==> config.mk <==
export PLATFORM = ihp-sg13g2
export DESIGN_NAME = mdu_hilo_flat
export DESIGN_NICKNAME = d
export VERILOG_FILES = /design/src/rtl/mdu_hilo_if.sv /design/src/rtl/mdu_hilo.sv /design/src/flat_wrapper.sv
export SDC_FILE = /design/constraint.sdc
export NUM_CORES = 2
export LEC_CHECK = 0
export ABC_AREA = 0
export BUFFER_PORTS_ARGS = -buffer_cell sg13g2_buf_1
export CORE_MARGIN = 22
export CORE_UTILIZATION = 40
export CTS_BUF_LIST = sg13g2_buf_4 sg13g2_buf_8
export CTS_CLUSTER_SIZE = 8
export DETAILED_ROUTE_END_ITERATION = 10
export HOLD_SLACK_MARGIN = 0.15
export PLACE_DENSITY_LB_ADDON = 0.12
export SLEW_MARGIN = 15
export SYNTH_ARGS = -nofsm -noshare
export SYNTH_HDL_FRONTEND = slang
export SYNTH_SLANG_ARGS = --single-unit
==> constraint.sdc <==
create_clock -name clk -period 7.73 [get_ports clk]
set_clock_uncertainty 0.2 [all_clocks]
set_input_delay 1.546 -clock clk [delete_from_list [all_inputs] [get_ports clk]]
set_output_delay 1.546 -clock clk [all_outputs]
set_load 0.02 [all_outputs]
==> src/rtl/mdu_hilo_if.sv <==
// mdu_hilo_if: issue/result bundle between the EX stage and the multiply/divide unit.
//   master (EX side)  drives start, op, src_a, src_b, cancel; observes busy, done, hi, lo.
//   slave  (mdu_hilo) observes the issue signals; drives busy, done, hi, lo.
interface mdu_hilo_if;
  logic        start;
  logic [3:0]  op;
  logic [31:0] src_a;
  logic [31:0] src_b;
  logic        cancel;
  logic        busy;
  logic        done;
  logic [31:0] hi;
  logic [31:0] lo;

  modport master (
    output start, op, src_a, src_b, cancel,
    input  busy, done, hi, lo
  );

  modport slave (
    input  start, op, src_a, src_b, cancel,
    output busy, done, hi, lo
  );
endinterface

==> src/rtl/mdu_hilo.sv <==
// mdu_hilo: multi-cycle multiply/divide unit holding the architectural HI/LO registers.
//   clk, rst : single clock, synchronous active-high reset.
//   bus      : mdu_hilo_if.slave
//     start/op/src_a/src_b : op issue from EX (op: 1 MULT, 2 MULTU, 3 DIV, 4 DIVU,
//                            5 MTHI, 6 MTLO, 7 MADD, 8 MADDU, others no-op)
//     cancel               : exception flush, aborts the in-flight op and any same-cycle start
//     busy                 : registered, high while an op is in flight
//     done                 : one-cycle pulse after a multiply/divide result lands in HI/LO
//     hi/lo                : HI/LO register outputs
// Optional feature: define MDU_MADD_EN to build MADD/MADDU (64-bit accumulate into HI/LO).
// Without it, op codes 7/8 are plain no-ops.
module mdu_hilo #(
  parameter int DIV_ITER = 32
) (
  input logic       clk,
  input logic       rst,
  mdu_hilo_if.slave bus
);

  localparam int CW = $clog2(DIV_ITER + 1);

  localparam logic [3:0] OP_MULT  = 4'b0001;
  localparam logic [3:0] OP_MULTU = 4'b0010;
  localparam logic [3:0] OP_DIV   = 4'b0011;
  localparam logic [3:0] OP_DIVU  = 4'b0100;
  localparam logic [3:0] OP_MTHI  = 4'b0101;
  localparam logic [3:0] OP_MTLO  = 4'b0110;
`ifdef MDU_MADD_EN
  localparam logic [3:0] OP_MADD  = 4'b0111;
  localparam logic [3:0] OP_MADDU = 4'b1000;
`endif

  typedef enum logic [2:0] {
    S_IDLE = 3'd0,
    S_MUL1 = 3'd1,
    S_MUL2 = 3'd2,
    S_DIV  = 3'd3,
    S_DFIX = 3'd4
  } state_t;

  state_t        state_q, state_d;
  // a_q: multiplicand, or dividend that shifts out while quotient bits shift in.
  // b_q: multiplier, or divisor magnitude.
  logic [31:0]   a_q, a_d;
  logic [31:0]   b_q, b_d;
  logic [31:0]   rem_q, rem_d;
  logic [63:0]   prod_q, prod_d;
  logic          sgn_q, sgn_d;     // signed multiply
  logic          qneg_q, qneg_d;   // negate quotient in DFIX
  logic          rneg_q, rneg_d;   // negate remainder in DFIX
  logic [CW-1:0] cnt_q, cnt_d;
  logic [31:0]   hi_q, hi_d;
  logic [31:0]   lo_q, lo_d;
  logic          busy_q, busy_d;
  logic          done_q, done_d;
`ifdef MDU_MADD_EN
  logic          acc_q, acc_d;     // accumulate product into {HI,LO}
`endif

  // Low 64 bits of the product of the extended operands are correct for both
  // signed and unsigned multiplies.
  logic [63:0] ext_a, ext_b, mul_res;
  assign ext_a   = {{32{sgn_q & a_q[31]}}, a_q};
  assign ext_b   = {{32{sgn_q & b_q[31]}}, b_q};
  assign mul_res = ext_a * ext_b;

  // One restoring step: shift the next dividend bit into the partial remainder.
  // rem_q < divisor, so rem_sh fits 33 bits and any successful subtraction
  // result fits 32 bits. With a zero divisor every step "succeeds", giving an
  // all-ones quotient and the dividend as remainder.
  logic [32:0] rem_sh;
  logic        step_ok;
  assign rem_sh  = {rem_q, a_q[31]};
  assign step_ok = (rem_sh >= {1'b0, b_q});

  // A new op may be accepted in IDLE or on the final (write) cycle of an op,
  // so back-to-back issue needs no idle gap.
  logic can_start;
  assign can_start = (state_q == S_IDLE) || (state_q == S_MUL2) || (state_q == S_DFIX);

  always_comb begin
    state_d = state_q;
    a_d     = a_q;
    b_d     = b_q;
    rem_d   = rem_q;
    prod_d  = prod_q;
    sgn_d   = sgn_q;
    qneg_d  = qneg_q;
    rneg_d  = rneg_q;
    cnt_d   = cnt_q;
    hi_d    = hi_q;
    lo_d    = lo_q;
    done_d  = 1'b0;
`ifdef MDU_MADD_EN
    acc_d   = acc_q;
`endif

    case (state_q)
      S_MUL1: begin
        prod_d  = mul_res;
        state_d = S_MUL2;
      end
      S_MUL2: begin
`ifdef MDU_MADD_EN
        if (acc_q) begin
          {hi_d, lo_d} = {hi_q, lo_q} + prod_q;
        end else begin
          {hi_d, lo_d} = prod_q;
        end
`else
        {hi_d, lo_d} = prod_q;
`endif
        done_d  = 1'b1;
        state_d = S_IDLE;
      end
      S_DIV: begin
        if (step_ok) begin
          rem_d = rem_sh[31:0] - b_q;
          a_d   = {a_q[30:0], 1'b1};
        end else begin
          rem_d = rem_sh[31:0];
          a_d   = {a_q[30:0], 1'b0};
        end
        cnt_d = cnt_q + 1'b1;
        if (cnt_q == CW'(DIV_ITER - 1)) begin
          state_d = S_DFIX;
        end
      end
      S_DFIX: begin
        lo_d    = qneg_q ? (~a_q + 32'd1) : a_q;
        hi_d    = rneg_q ? (~rem_q + 32'd1) : rem_q;
        done_d  = 1'b1;
        state_d = S_IDLE;
      end
      default: ;
    endcase

    // Issue decode comes after the state actions so that an MTHI/MTLO issued
    // on a final write cycle (later in program order) wins over the result.
    if (bus.start && can_start) begin
      case (bus.op)
        OP_MULT, OP_MULTU: begin
          a_d     = bus.src_a;
          b_d     = bus.src_b;
          sgn_d   = (bus.op == OP_MULT);
`ifdef MDU_MADD_EN
          acc_d   = 1'b0;
`endif
          state_d = S_MUL1;
        end
`ifdef MDU_MADD_EN
        OP_MADD, OP_MADDU: begin
          a_d     = bus.src_a;
          b_d     = bus.src_b;
          sgn_d   = (bus.op == OP_MADD);
          acc_d   = 1'b1;
          state_d = S_MUL1;
        end
`endif
        OP_DIV: begin
          a_d     = bus.src_a[31] ? (~bus.src_a + 32'd1) : bus.src_a;
          b_d     = bus.src_b[31] ? (~bus.src_b + 32'd1) : bus.src_b;
          qneg_d  = bus.src_a[31] ^ bus.src_b[31];
          rneg_d  = bus.src_a[31];
          rem_d   = 32'd0;
          cnt_d   = '0;
          state_d = S_DIV;
        end
        OP_DIVU: begin
          a_d     = bus.src_a;
          b_d     = bus.src_b;
          qneg_d  = 1'b0;
          rneg_d  = 1'b0;
          rem_d   = 32'd0;
          cnt_d   = '0;
          state_d = S_DIV;
        end
        OP_MTHI: hi_d = bus.src_a;
        OP_MTLO: lo_d = bus.src_a;
        default: ;
      endcase
    end

    // A faulting instruction must leave no HI/LO side effect: abort everything,
    // including a result write or a start in this same cycle.
    if (bus.cancel) begin
      state_d = S_IDLE;
      hi_d    = hi_q;
      lo_d    = lo_q;
      done_d  = 1'b0;
    end

    busy_d = (state_d != S_IDLE);
  end

  always_ff @(posedge clk) begin
    if (rst) begin
      state_q <= S_IDLE;
      a_q     <= 32'd0;
      b_q     <= 32'd0;
      rem_q   <= 32'd0;
      prod_q  <= 64'd0;
      sgn_q   <= 1'b0;
      qneg_q  <= 1'b0;
      rneg_q  <= 1'b0;
      cnt_q   <= '0;
      hi_q    <= 32'd0;
      lo_q    <= 32'd0;
      busy_q  <= 1'b0;
      done_q  <= 1'b0;
`ifdef MDU_MADD_EN
      acc_q   <= 1'b0;
`endif
    end else begin
      state_q <= state_d;
      a_q     <= a_d;
      b_q     <= b_d;
      rem_q   <= rem_d;
      prod_q  <= prod_d;
      sgn_q   <= sgn_d;
      qneg_q  <= qneg_d;
      rneg_q  <= rneg_d;
      cnt_q   <= cnt_d;
      hi_q    <= hi_d;
      lo_q    <= lo_d;
      busy_q  <= busy_d;
      done_q  <= done_d;
`ifdef MDU_MADD_EN
      acc_q   <= acc_d;
`endif
    end
  end

  assign bus.busy = busy_q;
  assign bus.done = done_q;
  assign bus.hi   = hi_q;
  assign bus.lo   = lo_q;

endmodule

==> src/flat_wrapper.sv <==
// flat-port wrapper written by rule: the top's interface ports become plain ports
module mdu_hilo_flat 
#(
  parameter int DIV_ITER = 32
)
  (clk, rst, bus_start, bus_op, bus_src_a, bus_src_b, bus_cancel, bus_busy, bus_done, bus_hi, bus_lo);
  mdu_hilo_if bus_i ();
  input logic clk;
  input logic rst;
  input wire logic [$bits(bus_i.start)-1:0] bus_start;
  input wire logic [$bits(bus_i.op)-1:0] bus_op;
  input wire logic [$bits(bus_i.src_a)-1:0] bus_src_a;
  input wire logic [$bits(bus_i.src_b)-1:0] bus_src_b;
  input wire logic [$bits(bus_i.cancel)-1:0] bus_cancel;
  output wire logic [$bits(bus_i.busy)-1:0] bus_busy;
  output wire logic [$bits(bus_i.done)-1:0] bus_done;
  output wire logic [$bits(bus_i.hi)-1:0] bus_hi;
  output wire logic [$bits(bus_i.lo)-1:0] bus_lo;
  assign bus_i.start = bus_start;
  assign bus_i.op = bus_op;
  assign bus_i.src_a = bus_src_a;
  assign bus_i.src_b = bus_src_b;
  assign bus_i.cancel = bus_cancel;
  assign bus_busy = bus_i.busy;
  assign bus_done = bus_i.done;
  assign bus_hi = bus_i.hi;
  assign bus_lo = bus_i.lo;
  mdu_hilo #(.DIV_ITER(DIV_ITER)) u_core (.clk(clk), .rst(rst), .bus(bus_i));
endmodule
==> ihp-sg13g2_excerpts/config.mk <==
# Some lines of ihp-sg13g2/config.mk
# The design's config.mk overrides what is set with ?=.
export DONT_USE_CELLS += \
sg13g2_lgcp_1 \
sg13g2_sighold \
sg13g2_slgcp_1 \
sg13g2_dfrbp_2
export IO_PLACER_V ?= Metal2
export IO_PLACER_H ?= Metal3
export CORE_MARGIN ?= 17.5
export PLACE_DENSITY ?= 0.65
export MIN_ROUTING_LAYER    ?= Metal2
export MAX_ROUTING_LAYER    ?= Metal5
==> ihp-sg13g2_excerpts/tech.lef <==
# Some lines of ihp-sg13g2/lef/sg13g2_tech.lef
LAYER Metal2
  TYPE ROUTING ;
  DIRECTION VERTICAL ;
  PITCH 0.48 ;
  WIDTH 0.20 ;
END Metal2
LAYER Metal3
  TYPE ROUTING ;
  DIRECTION HORIZONTAL ;
  PITCH 0.42 ;
  WIDTH 0.20 ;
END Metal3
LAYER Metal4
  TYPE ROUTING ;
  DIRECTION VERTICAL ;
  PITCH 0.48 ;
  WIDTH 0.20 ;
END Metal4
LAYER Metal5
  TYPE ROUTING ;
  DIRECTION HORIZONTAL ;
  PITCH 0.42 ;
  WIDTH 0.20 ;
END Metal5
# Some lines of ihp-sg13g2/lef/sg13g2_stdcell.lef
SITE CoreSite
  CLASS CORE ;
  SIZE 0.48 BY 3.78 ;
END CoreSite
==> ihp-sg13g2_excerpts/setRC.tcl <==
# Some lines of ihp-sg13g2/setRC.tcl
# kohm/um and pF/um, for estimates until the routed wires are extracted.
set_layer_rc -layer Metal2 -resistance 2.53519E-03 -capacitance 1.69121E-04
set_layer_rc -layer Metal3 -resistance 1.54329E-03 -capacitance 1.82832E-04
set_layer_rc -layer Metal4 -resistance 6.31424E-04 -capacitance 1.66454E-04
set_layer_rc -layer Metal5 -resistance 6.84051E-04 -capacitance 8.57431E-05
set_wire_rc -signal -resistance 2.07259E-03 -capacitance 1.73072E-04
set_wire_rc -clock -resistance 2.48603E-03 -capacitance 1.44812E-04
==> ihp-sg13g2_excerpts/cells.lib <==
/* An excerpt, not the whole library; the values are those that the flow read. Cells: for some kinds
   of gate, the type with the most total area after synthesis. Some cells of the worst setup path
   after synthesis are included. Some of that path's arcs have their delay table, with only the
   index points near the path's slews and loads. The other tables are samples, cut to their first
   index points. Everything else is left out. */
/* ihp-sg13g2/lib/sg13g2_stdcell_typ_1p20V_25C.lib */
library (sg13g2_stdcell_typ_1p20V_25C) {
  delay_model : table_lookup;
  capacitive_load_unit (1,pf);
  leakage_power_unit : "1pW";
  time_unit : "1ns";
  voltage_unit : "1V";
  nom_temperature : 25;
  nom_voltage : 1.2;
  operating_conditions (sg13g2_stdcell_typ_1p20V_25C) {
    process : 1;
    temperature : 25;
    voltage : 1.2;
  }
  power_lut_template (POWER_7x7ds1) {
    variable_1 : input_transition_time;
    variable_2 : total_output_net_capacitance;
  }
  lu_table_template (TIMING_DELAY_7x7ds1) {
    variable_1 : input_net_transition;
    variable_2 : total_output_net_capacitance;
  }
  cell (sg13g2_a21oi_1) {
    area : 9.072;
    pin (Y) {
      direction : "output";
      function : "!((A1*A2)+B1)";
      max_capacitance : 0.3;
      timing () {
        related_pin : "A2";
        timing_sense : negative_unate;
        timing_type : combinational;
        cell_rise (TIMING_DELAY_7x7ds1) {
          index_1 ("0.0186, 0.0966");
          index_2 ("0.001, 0.0234, 0.039");
          values ( \
            "0.0549455, 0.186451, 0.276798", \
            "0.0831245, 0.219637, 0.310125" \
          );
        }
      }
    }
    pin (A1) {
      direction : "input";
      capacitance : 0.00301392;
    }
    pin (A2) {
      direction : "input";
      capacitance : 0.00304949;
    }
    pin (B1) {
      direction : "input";
      capacitance : 0.00287829;
    }
  }
  cell (sg13g2_dfrbpq_1) {
    area : 48.9888;
    cell_leakage_power : 510.516;
    pin (Q) {
      direction : "output";
      function : "IQ";
      max_capacitance : 0.3;
    }
    pin (CLK) {
      direction : "input";
      capacitance : 0.00276968;
    }
    pin (D) {
      direction : "input";
      capacitance : 0.00141962;
    }
    pin (RESET_B) {
      direction : "input";
      capacitance : 0.00508666;
    }
    ff (IQ,IQN) {
      clear : "RESET_B'";
      clocked_on : "CLK";
      next_state : "D";
    }
  }
  cell (sg13g2_inv_1) {
    area : 5.4432;
    pin (Y) {
      direction : "output";
      function : "!(A)";
      max_capacitance : 0.3;
      timing () {
        related_pin : "A";
        timing_sense : negative_unate;
        timing_type : combinational;
        cell_fall (TIMING_DELAY_7x7ds1) {
          index_1 ("0.0186, 0.0966");
          index_2 ("0.001, 0.0234, 0.039");
          values ( \
            "0.0198838, 0.0721482, 0.106608", \
            "0.0396842, 0.11785, 0.155482" \
          );
        }
      }
    }
    pin (A) {
      direction : "input";
      capacitance : 0.00286745;
    }
  }
  cell (sg13g2_nand2_1) {
    area : 7.2576;
    cell_leakage_power : 81.2456;
    pin (Y) {
      direction : "output";
      function : "!(A*B)";
      max_capacitance : 0.3;
      internal_power () {
        related_pin : "B";
        rise_power (POWER_7x7ds1) {
          index_1 ("0.0186, 0.0966, 0.174");
          index_2 ("0.001, 0.0234");
          values ( \
            "0.00191815, 0.00206323", \
            "0.00176814, 0.00192937", \
            "0.00188254, 0.00186873" \
          );
        }
      }
    }
    pin (A) {
      direction : "input";
      capacitance : 0.00288593;
    }
    pin (B) {
      direction : "input";
      capacitance : 0.00297812;
    }
  }
  cell (sg13g2_nor2_1) {
    area : 7.2576;
    pin (Y) {
      direction : "output";
      function : "!(A+B)";
      max_capacitance : 0.3;
      timing () {
        related_pin : "B";
        timing_sense : negative_unate;
        timing_type : combinational;
        cell_rise (TIMING_DELAY_7x7ds1) {
          index_1 ("0.0186, 0.0966");
          index_2 ("0.001, 0.0234");
          values ( \
            "0.0354437, 0.167884", \
            "0.0583183, 0.203188" \
          );
        }
      }
    }
    pin (A) {
      direction : "input";
      capacitance : 0.00304068;
    }
    pin (B) {
      direction : "input";
      capacitance : 0.00291906;
    }
  }
  cell (sg13g2_o21ai_1) {
    area : 9.072;
    cell_leakage_power : 126.64;
    pin (Y) {
      direction : "output";
      function : "!((A1+A2)*B1)";
      max_capacitance : 0.3;
      timing () {
        related_pin : "A2";
        timing_sense : negative_unate;
        timing_type : combinational;
        cell_fall (TIMING_DELAY_7x7ds1) {
          index_1 ("0.0186, 0.0966");
          index_2 ("0.001, 0.0234");
          values ( \
            "0.0393224, 0.133673", \
            "0.0625656, 0.168741" \
          );
        }
      }
    }
    pin (A1) {
      direction : "input";
      capacitance : 0.00337155;
    }
    pin (A2) {
      direction : "input";
      capacitance : 0.0033406;
    }
    pin (B1) {
      direction : "input";
      capacitance : 0.00320963;
    }
  }
  cell (sg13g2_xnor2_1) {
    area : 14.5152;
    cell_leakage_power : 194.767;
    pin (Y) {
      direction : "output";
      function : "!(A^B)";
      max_capacitance : 0.3;
      internal_power () {
        related_pin : "B";
        rise_power (POWER_7x7ds1) {
          index_1 ("0.0186, 0.0966");
          index_2 ("0.001, 0.0234, 0.039");
          values ( \
            "0.00795466, 0.0079216, 0.00774113", \
            "0.00761747, 0.00777512, 0.00773681" \
          );
        }
      }
    }
    pin (A) {
      direction : "input";
      capacitance : 0.00562179;
    }
    pin (B) {
      direction : "input";
      capacitance : 0.00508831;
    }
  }
}
# After elaboration in Yosys (flattened, before gate mapping)
# Cells that the tools add are included.
# word_totals
ff_bits	238
wordCells	84
# op_classes
n_mul	1
n_eq_ne	11
n_reduce_logical	15
magnitude_cmp	1
n_bitwise	7
mux	30
n_addsub	6
# ops
op	count
32-bit 2-to-1 mux	14
32-bit case mux with 2 select lines	4
32-bit by 1-bit adder with 32-bit output (second input constant)	4
32-bit inverter	4
33-bit by 33-bit multiplier with 64-bit output	1
33-bit by 32-bit greater-or-equal comparator with 1-bit output	1
32-bit subtractor	1
6-bit 2-to-1 mux	3
4-bit by 3-bit == test with 1-bit output (second input constant)	3
3-bit 2-to-1 mux	3
3-bit case mux with 3 select lines	1
4-bit by 2-bit == test with 1-bit output (second input constant)	2
2-bit OR reduction	4
6-bit by 1-bit adder with 6-bit output (second input constant)	1
3-bit by 2-bit == test with 1-bit output (second input constant)	2
6-bit by 5-bit == test with 1-bit output (second input constant)	1
3-bit case mux with 2 select lines	1
2-bit AND reduction	3
4-bit by 1-bit == test with 1-bit output (second input constant)	1
1-bit case mux with 2 select lines	2
2-bit nonzero test	2
3-bit by 1-bit == test with 1-bit output (second input constant)	1
3-bit == test (second input constant)	1
3-bit logical NOT	1
7 further kinds	10

# Depth between registers and ports, before layout
# depth
ltp_word	7
depth_mapped	51
ltp_nobuf	37

# Least setup slack after synthesis
# Ideal clock, no wire load.
# synth_timing
kind	input port to flip-flop
from	input bus_src_a[1]
to	register u_core.a_q[30]
t_required_ns	7.408
setup_slack_ns	2.164
path_buffers	12
t_arrival_ns	5.244
cell_stages	45
setup_time_ns	0.122
cell_sequence	buf_1 > nor2_1 > nand2b_1 > buf_1 > or4_1 > buf_1 > or2_1 > buf_1 > nor2_1 > nand2b_1 > nor2_1 > inv_1 > nor2_1 > nand2b_1 > or2_1 > buf_1 > nor2_1 > nand2b_1 > [... 9 more ...] > buf_1 > nor2_1 > nand2b_1 > or2_1 > buf_1 > or2_1 > buf_1 > or2_1 > buf_1 > or2_1 > buf_1 > nor2_1 > nand2b_1 > a21oi_1 > o21ai_1 > o21ai_1 > a22oi_1 > nor2_1
# synth_between
elab_chain_cells	5
# synth_lines
element	line_no	rtl
start: declaration	flat_wrapper.sv:12	input wire logic [$bits(bus_i.src_a)-1:0] bus_src_a;
32-bit inverter	mdu_hilo.sv:161	a_d = bus.src_a[31] ? (~bus.src_a + 32'd1) : bus.src_a;
32-bit by 1-bit adder with 32-bit output	mdu_hilo.sv:161	
32-bit 2-to-1 mux	mdu_hilo.sv:161	
32-bit case mux with 2 select lines	mdu_hilo.sv:141	case (bus.op)
32-bit 2-to-1 mux	mdu_hilo.sv:140	if (bus.start && can_start) begin
end signal: assignment	mdu_hilo.sv:199	a_q <= 32'd0;
end signal: assignment	mdu_hilo.sv:216	a_q <= a_d;
end: declaration	mdu_hilo.sv:44	logic [31:0] a_q, a_d;
# Every way passes these cells.
# A chain may end at the register's enable or synchronous reset.

# Final worst setup path
# layout_timing
from	register u_core.b_q[2]
to	register u_core.prod_q[60]
# layout_between
elab_chain_cells	1
# layout_lines
element	line_no	rtl
start: declaration	mdu_hilo.sv:45	logic [31:0] b_q, b_d;
start signal: assignment	mdu_hilo.sv:200	b_q <= 32'd0;
start signal: assignment	mdu_hilo.sv:217	b_q <= b_d;
33-bit by 33-bit multiplier with 64-bit output	mdu_hilo.sv:65	assign mul_res = ext_a * ext_b;
end signal: assignment	mdu_hilo.sv:219	prod_q <= prod_d;
end: declaration	mdu_hilo.sv:47	logic [63:0] prod_q, prod_d;
# Every way passes these cells.

# The excerpt's cells in the synthesized netlist
# synth_cell_usage
cell_type	count	area_um2
xnor2_1	1861	27012.8
nand2_1	1930	14007.2
dfrbpq_1	238	11659.3
o21ai_1	1143	10369.3
a21oi_1	840	7620.5
nor2_1	984	7141.5
inv_1	276	1502.3
types not in the excerpt (30)	4319	46539.2
total	11591	125852.1

# Cell delays on the worst setup path before layout
# Ideal clock, no wire load.
# synth_path_start
kind	input port to flip-flop
input_arrival_ns	1.5460
# synth_arcs
cell_type	pins	edge_in_out	input_transition_ns	fanout	output_load_pF	arc_delay_ns
buf_1	A->X	fall->fall	0.0000	6	0.0186	0.0879
nor2_1	A->Y	fall->rise	0.0654	2	0.0062	0.0873
nand2b_1	B->Y	rise->fall	0.0777	1	0.0022	0.0612
buf_1	A->X	fall->fall	0.0344	4	0.0104	0.0826
or4_1	D->X	fall->fall	0.0421	1	0.0022	0.1533
buf_1	A->X	fall->fall	0.0397	3	0.0081	0.0792
or2_1	B->X	fall->fall	0.0356	1	0.0022	0.0966
buf_1	A->X	fall->fall	0.0261	3	0.0087	0.0749
nor2_1	B->Y	fall->rise	0.0370	2	0.0061	0.0714
nand2b_1	B->Y	rise->fall	0.0714	3	0.0087	0.0890
nor2_1	B->Y	fall->rise	0.0681	1	0.0029	0.0620
inv_1	A->Y	rise->fall	0.0526	3	0.0087	0.0503
[... 21 more ...]	--	--	--	--	--	--
buf_1	A->X	fall->fall	0.0261	3	0.0081	0.0734
or2_1	B->X	fall->fall	0.0352	1	0.0022	0.0964
buf_1	A->X	fall->fall	0.0261	3	0.0081	0.0733
or2_1	B->X	fall->fall	0.0351	1	0.0022	0.0964
buf_1	A->X	fall->fall	0.0261	3	0.0087	0.0749
nor2_1	B->Y	fall->rise	0.0370	2	0.0061	0.0714
nand2b_1	B->Y	rise->fall	0.0714	3	0.0087	0.0889
a21oi_1	A2->Y	fall->rise	0.0680	1	0.0035	0.0880
o21ai_1	A2->Y	rise->fall	0.0687	1	0.0031	0.0639
o21ai_1	B1->Y	fall->rise	0.0526	1	0.0032	0.0448
a22oi_1	A2->Y	rise->fall	0.0714	1	0.0028	0.0771
nor2_1	B->Y	fall->rise	0.0661	1	0.0014	0.0519
# synth_capture
t_arrival_ns	5.2440
t_required_ns	7.4076
setup_slack_ns	2.1636

==> results by group <==
Outcome
  • Status: completed

Power and ir drop
  • Max rail drop VDD: 3740 uV
  • Total power: 3.43 mW
  • PwrDens: 27.6 mW/mm^2
  • Internal: 2.39 mW
  • Clock share of power: 0.230
  • Combinational share of power: 0.267
  • Switching Share: 0.300
  • Seq pwr share: 0.503
  • P_sw: 1.03 mW
  • Leakage: 12,100 nW

Detailed routing
  • TritonRoute pass-1 iters: 5
  • Post-route DRC: 0
  • Wl on Metal2: 185,000 um
  • Final antenna-violating net count: 0
  • Metal3 routed WL: 149,000 um
  • Detailed Route WL: 359,000 um
  • DR WL Metal4: 24,400 um
  • Wire length per cell: 31.0 um
  • Max Used Layer: Metal5
  • Via-per-instance ratio: 6.47
  • Iteration-0 DRC Markers: 5,184
  • Total number of vias: 75.0k

Clock network
  • Root Driver: buf_8
  • TritonCTS Sinks: 238
  • H-tree depth: 3
  • Worst-Skew Late Latency: 0.32 ns
  • TritonCTS clock tree: done
  • CTS buffer count: 40
  • Max Root-Sink Buffers: 3
  • Clk slew on worst S/H paths: 0.04 ns

Synthesis
  • Sequential share of the synthesized area: 0.0926
  • Synth unique cells: 37
  • Avg Synthesized Cell Area: 10.9 um^2
  • Synthesis-stage register bit count: 238
  • Mapped cell area: 0.126 mm^2
  • Most used flip-flop cell after synthesis: dfrbpq_1
  • Gate Count Post-Synth: 11.6k
  • Synth warn: 1

STA
  • Max-fanout violation count: 0
  • Count of final max-slew check failures: 0
  • Setup TNS: 0 ns
  • FMAX: 138 MHz
  • Slew HR: 0.713
  • Period utilization: 0.937
  • Unrepaired setup endpoints after global routing: true
  • Worst Tran Pin Value: 0.719 ns
  • Final critical-path required period: 7.24 ns
  • Final Hold Fails: 0
  • Final setup viols: 0

Finish
  • Multi-input gate area: 0.0996 mm^2
  • Most common cell after layout, fill and taps aside: nand2_1
  • Filler Cells Inserted: 21.2k
  • Final nets: 11.7k
  • Leading cell types in the layout, fill and taps excluded: 1,930 x nand2_1, 1,861 x xnor2_1, 1,143 x o21ai_1, 984 x nor2_1, 929 x buf_1
  • Reg area: 0.0117 mm^2
  • Share of cells above drive strength 1: 0.0129
  • Area grow syn2layout: -1.33%
  • Non-filler cells, final: 11.6k
  • Antenna cells: 0

Setup path
  • Critical Path End Type: flop
  • Arrival time at the worst endpoint: 7.22 ns
  • CP top delay family: XOR/XNOR gates
  • Crit Path Class: reg -> reg
  • CP max FO: 8
  • Worst Path Buf+Inv: 5
  • Req. time, crit path: 7.71 ns
  • Slowest cell on crit path: xnor2_1
  • Most frequent CP cell: xnor2_1
  • Worst stage delay on the critical path: 0.34 ns
  • CP startpoint kind: flop

Floorplanning
  • TAP cells: 0
  • Die area: 0.366 mm^2
  • Die span in x: 605 um
  • Row count: 148
  • Initial Util: 0.401
  • Io pins: 138
  • Die Span Y: 605 um
  • CORE AREA: 0.314 mm^2

Flow run
  • Max cap viols: 0

Global routing
  • Total GRT Usage: 0.121
  • Remaining global-route overflow: 0
  • Global-route wire length before repair: 518,000 um
  • Initial antenna violation count: 4
  • Pin count of the biggest net entering global routing: 9
  • Vias in the first global route: 68.4k

Place
  • Placed Cells: 11.5k
  • Post-DP HPWL: 311,000 um
  • IO buf count: 137
  • GPL Wtd Cong: 0.512

Min path
  • Hold Crit Class: reg -> reg
==> sequential cells by signal, indices dropped and copies added, names as in the netlist <==
| register | cells |
|---|---|
| u_core.a_q | 32 |
| u_core.b_q | 32 |
| u_core.bus.done | 1 |
| u_core.qneg_q | 1 |
| u_core.sgn_q | 1 |
| u_core.rneg_q | 1 |
| u_core.bus.hi | 32 |
| u_core.cnt_q | 6 |
| u_core.rem_q | 32 |
| u_core.state_q | 3 |
| u_core.bus.lo | 32 |
| u_core.bus.busy | 1 |
| u_core.prod_q | 64 |
==> power groups by stage <==
stage	Sequential, mW	Combinational (mW)	Clock, mW
2_1_floorplan	1.72	0.699	0
3_3_place_gp	1.75	0.891	0
3_5_place_dp	1.75	0.902	0
4_1_cts	1.73	0.907	0.781
5_1_grt	1.73	1.00	0.833
6_report	1.73	0.916	0.788
==> synthesized netlist by cell type (3+ instances only) <==
| cell type | instances | area, um^2 |
|---|---|---|
| and2_1 | 314 | 2850 |
| buf_16 | 4 | 181 |
| nor2b_1 | 224 | 2030 |
| a21o_1 | 209 | 2650 |
| buf_8 | 103 | 2430 |
| mux2_1 | 67 | 1220 |
| nor4_1 | 22 | 240 |
| nand4_1 | 189 | 2060 |
| nor3_2 | 3 | 49.0 |
| and4_1 | 16 | 232 |
| a22oi_1 | 339 | 3680 |
| buf_2 | 209 | 1900 |
| or2_1 | 244 | 2210 |
| nor3_1 | 182 | 1650 |
| or3_1 | 45 | 572 |
| a21oi_2 | 13 | 189 |
| dfrbpq_1 | 238 | 11700 |
| nand2b_1 | 224 | 2030 |
| o21ai_1 | 1143 | 10400 |
| nand3b_1 | 21 | 267 |
| inv_1 | 276 | 1500 |
| nand2_1 | 1930 | 14000 |
| buf_4 | 141 | 2050 |
| a21oi_1 | 840 | 7620 |
| xor2_1 | 595 | 8640 |
| buf_1 | 906 | 6580 |
| nand3_1 | 127 | 1150 |
| and3_1 | 35 | 445 |
| xnor2_1 | 1861 | 27000 |
| nor2_1 | 984 | 7140 |
| or4_1 | 9 | 131 |
| a221oi_1 | 72 | 1050 |
==> cell families after synthesis <==
logic type | share of synthesized area
AND/OR/NAND/NOR | 0.295
AO/OA/AOI/OAI | 0.203
XOR/XNOR | 0.283
buffers and inverters | 0.116
flip-flops | 0.0926
multiplexers | 0.00966
other | 0.0000577
==> repair_timing <==
| action | in CTS | in global routing |
|---|---|---|
| hold buffers | 64 | 0 |
| endpoints found under the setup margin | 0 | 4 |
| hold endpoints to repair | 64 | 0 |
| resized for setup | 0 | 2 |
| setup buffers | 0 | 6 |
==> per-layer routing <==
metal / vias to the layer above / global-route usage
Metal1: 37400 / -
Metal2: 35000 / 0.307
Metal3: 2620 / 0.182
Metal4: 35 / 0.00754
Metal5: - / 0.000529
==> worst register-to-register path: cells and delay by family (launching register included) <==
| kind | cells | stage delay [ns] |
|---|---|---|
| buffers and inverters | 5 | 1.17 |
| XOR/XNOR | 14 | 2.86 |
| flip-flops | 1 | 0.23 |
| AO/OA/AOI/OAI | 17 | 2.35 |
| AND/OR/NAND/NOR | 3 | 0.32 |
==> cell type report <==
class,count,share of cell area
multi-input combinational,9712,0.802
clock inverter,6,0.000278
tie,238,0.0139
sequential,238,0.0939
timing repair buffer,1076,0.0700
inverter,277,0.0122
clock buffer,42,0.00798
==> worst paths after layout <==
check,start,endpoint,slack [ns],depth (start not counted)
min reg2reg,u_core.prod_q[46],u_core.prod_q[46],0.13,2
min,u_core.prod_q[46],u_core.prod_q[46],0.13,2
max,u_core.b_q[2],u_core.prod_q[60],0.49,39
max reg2reg,u_core.b_q[2],u_core.prod_q[60],0.49,39
==> per-stage QoR <==
stage | instance area, um^2 | hold slack, ns | setup slack, ns | utilization
floorplan | 128000 | 0.0737 | 2.16 | -
global placement | 122000 | 0.0859 | 0.587 | 0.389
detailed placement | 122000 | 0.0887 | 0.540 | 0.389
CTS | 124000 | 0.151 | 0.492 | 0.396
global route | 124000 | 0.158 | -0.0128 | 0.396
finish | 124000 | 0.128 | 0.488 | 0.396
Note: power is estimated with default switching activity, not from simulation.
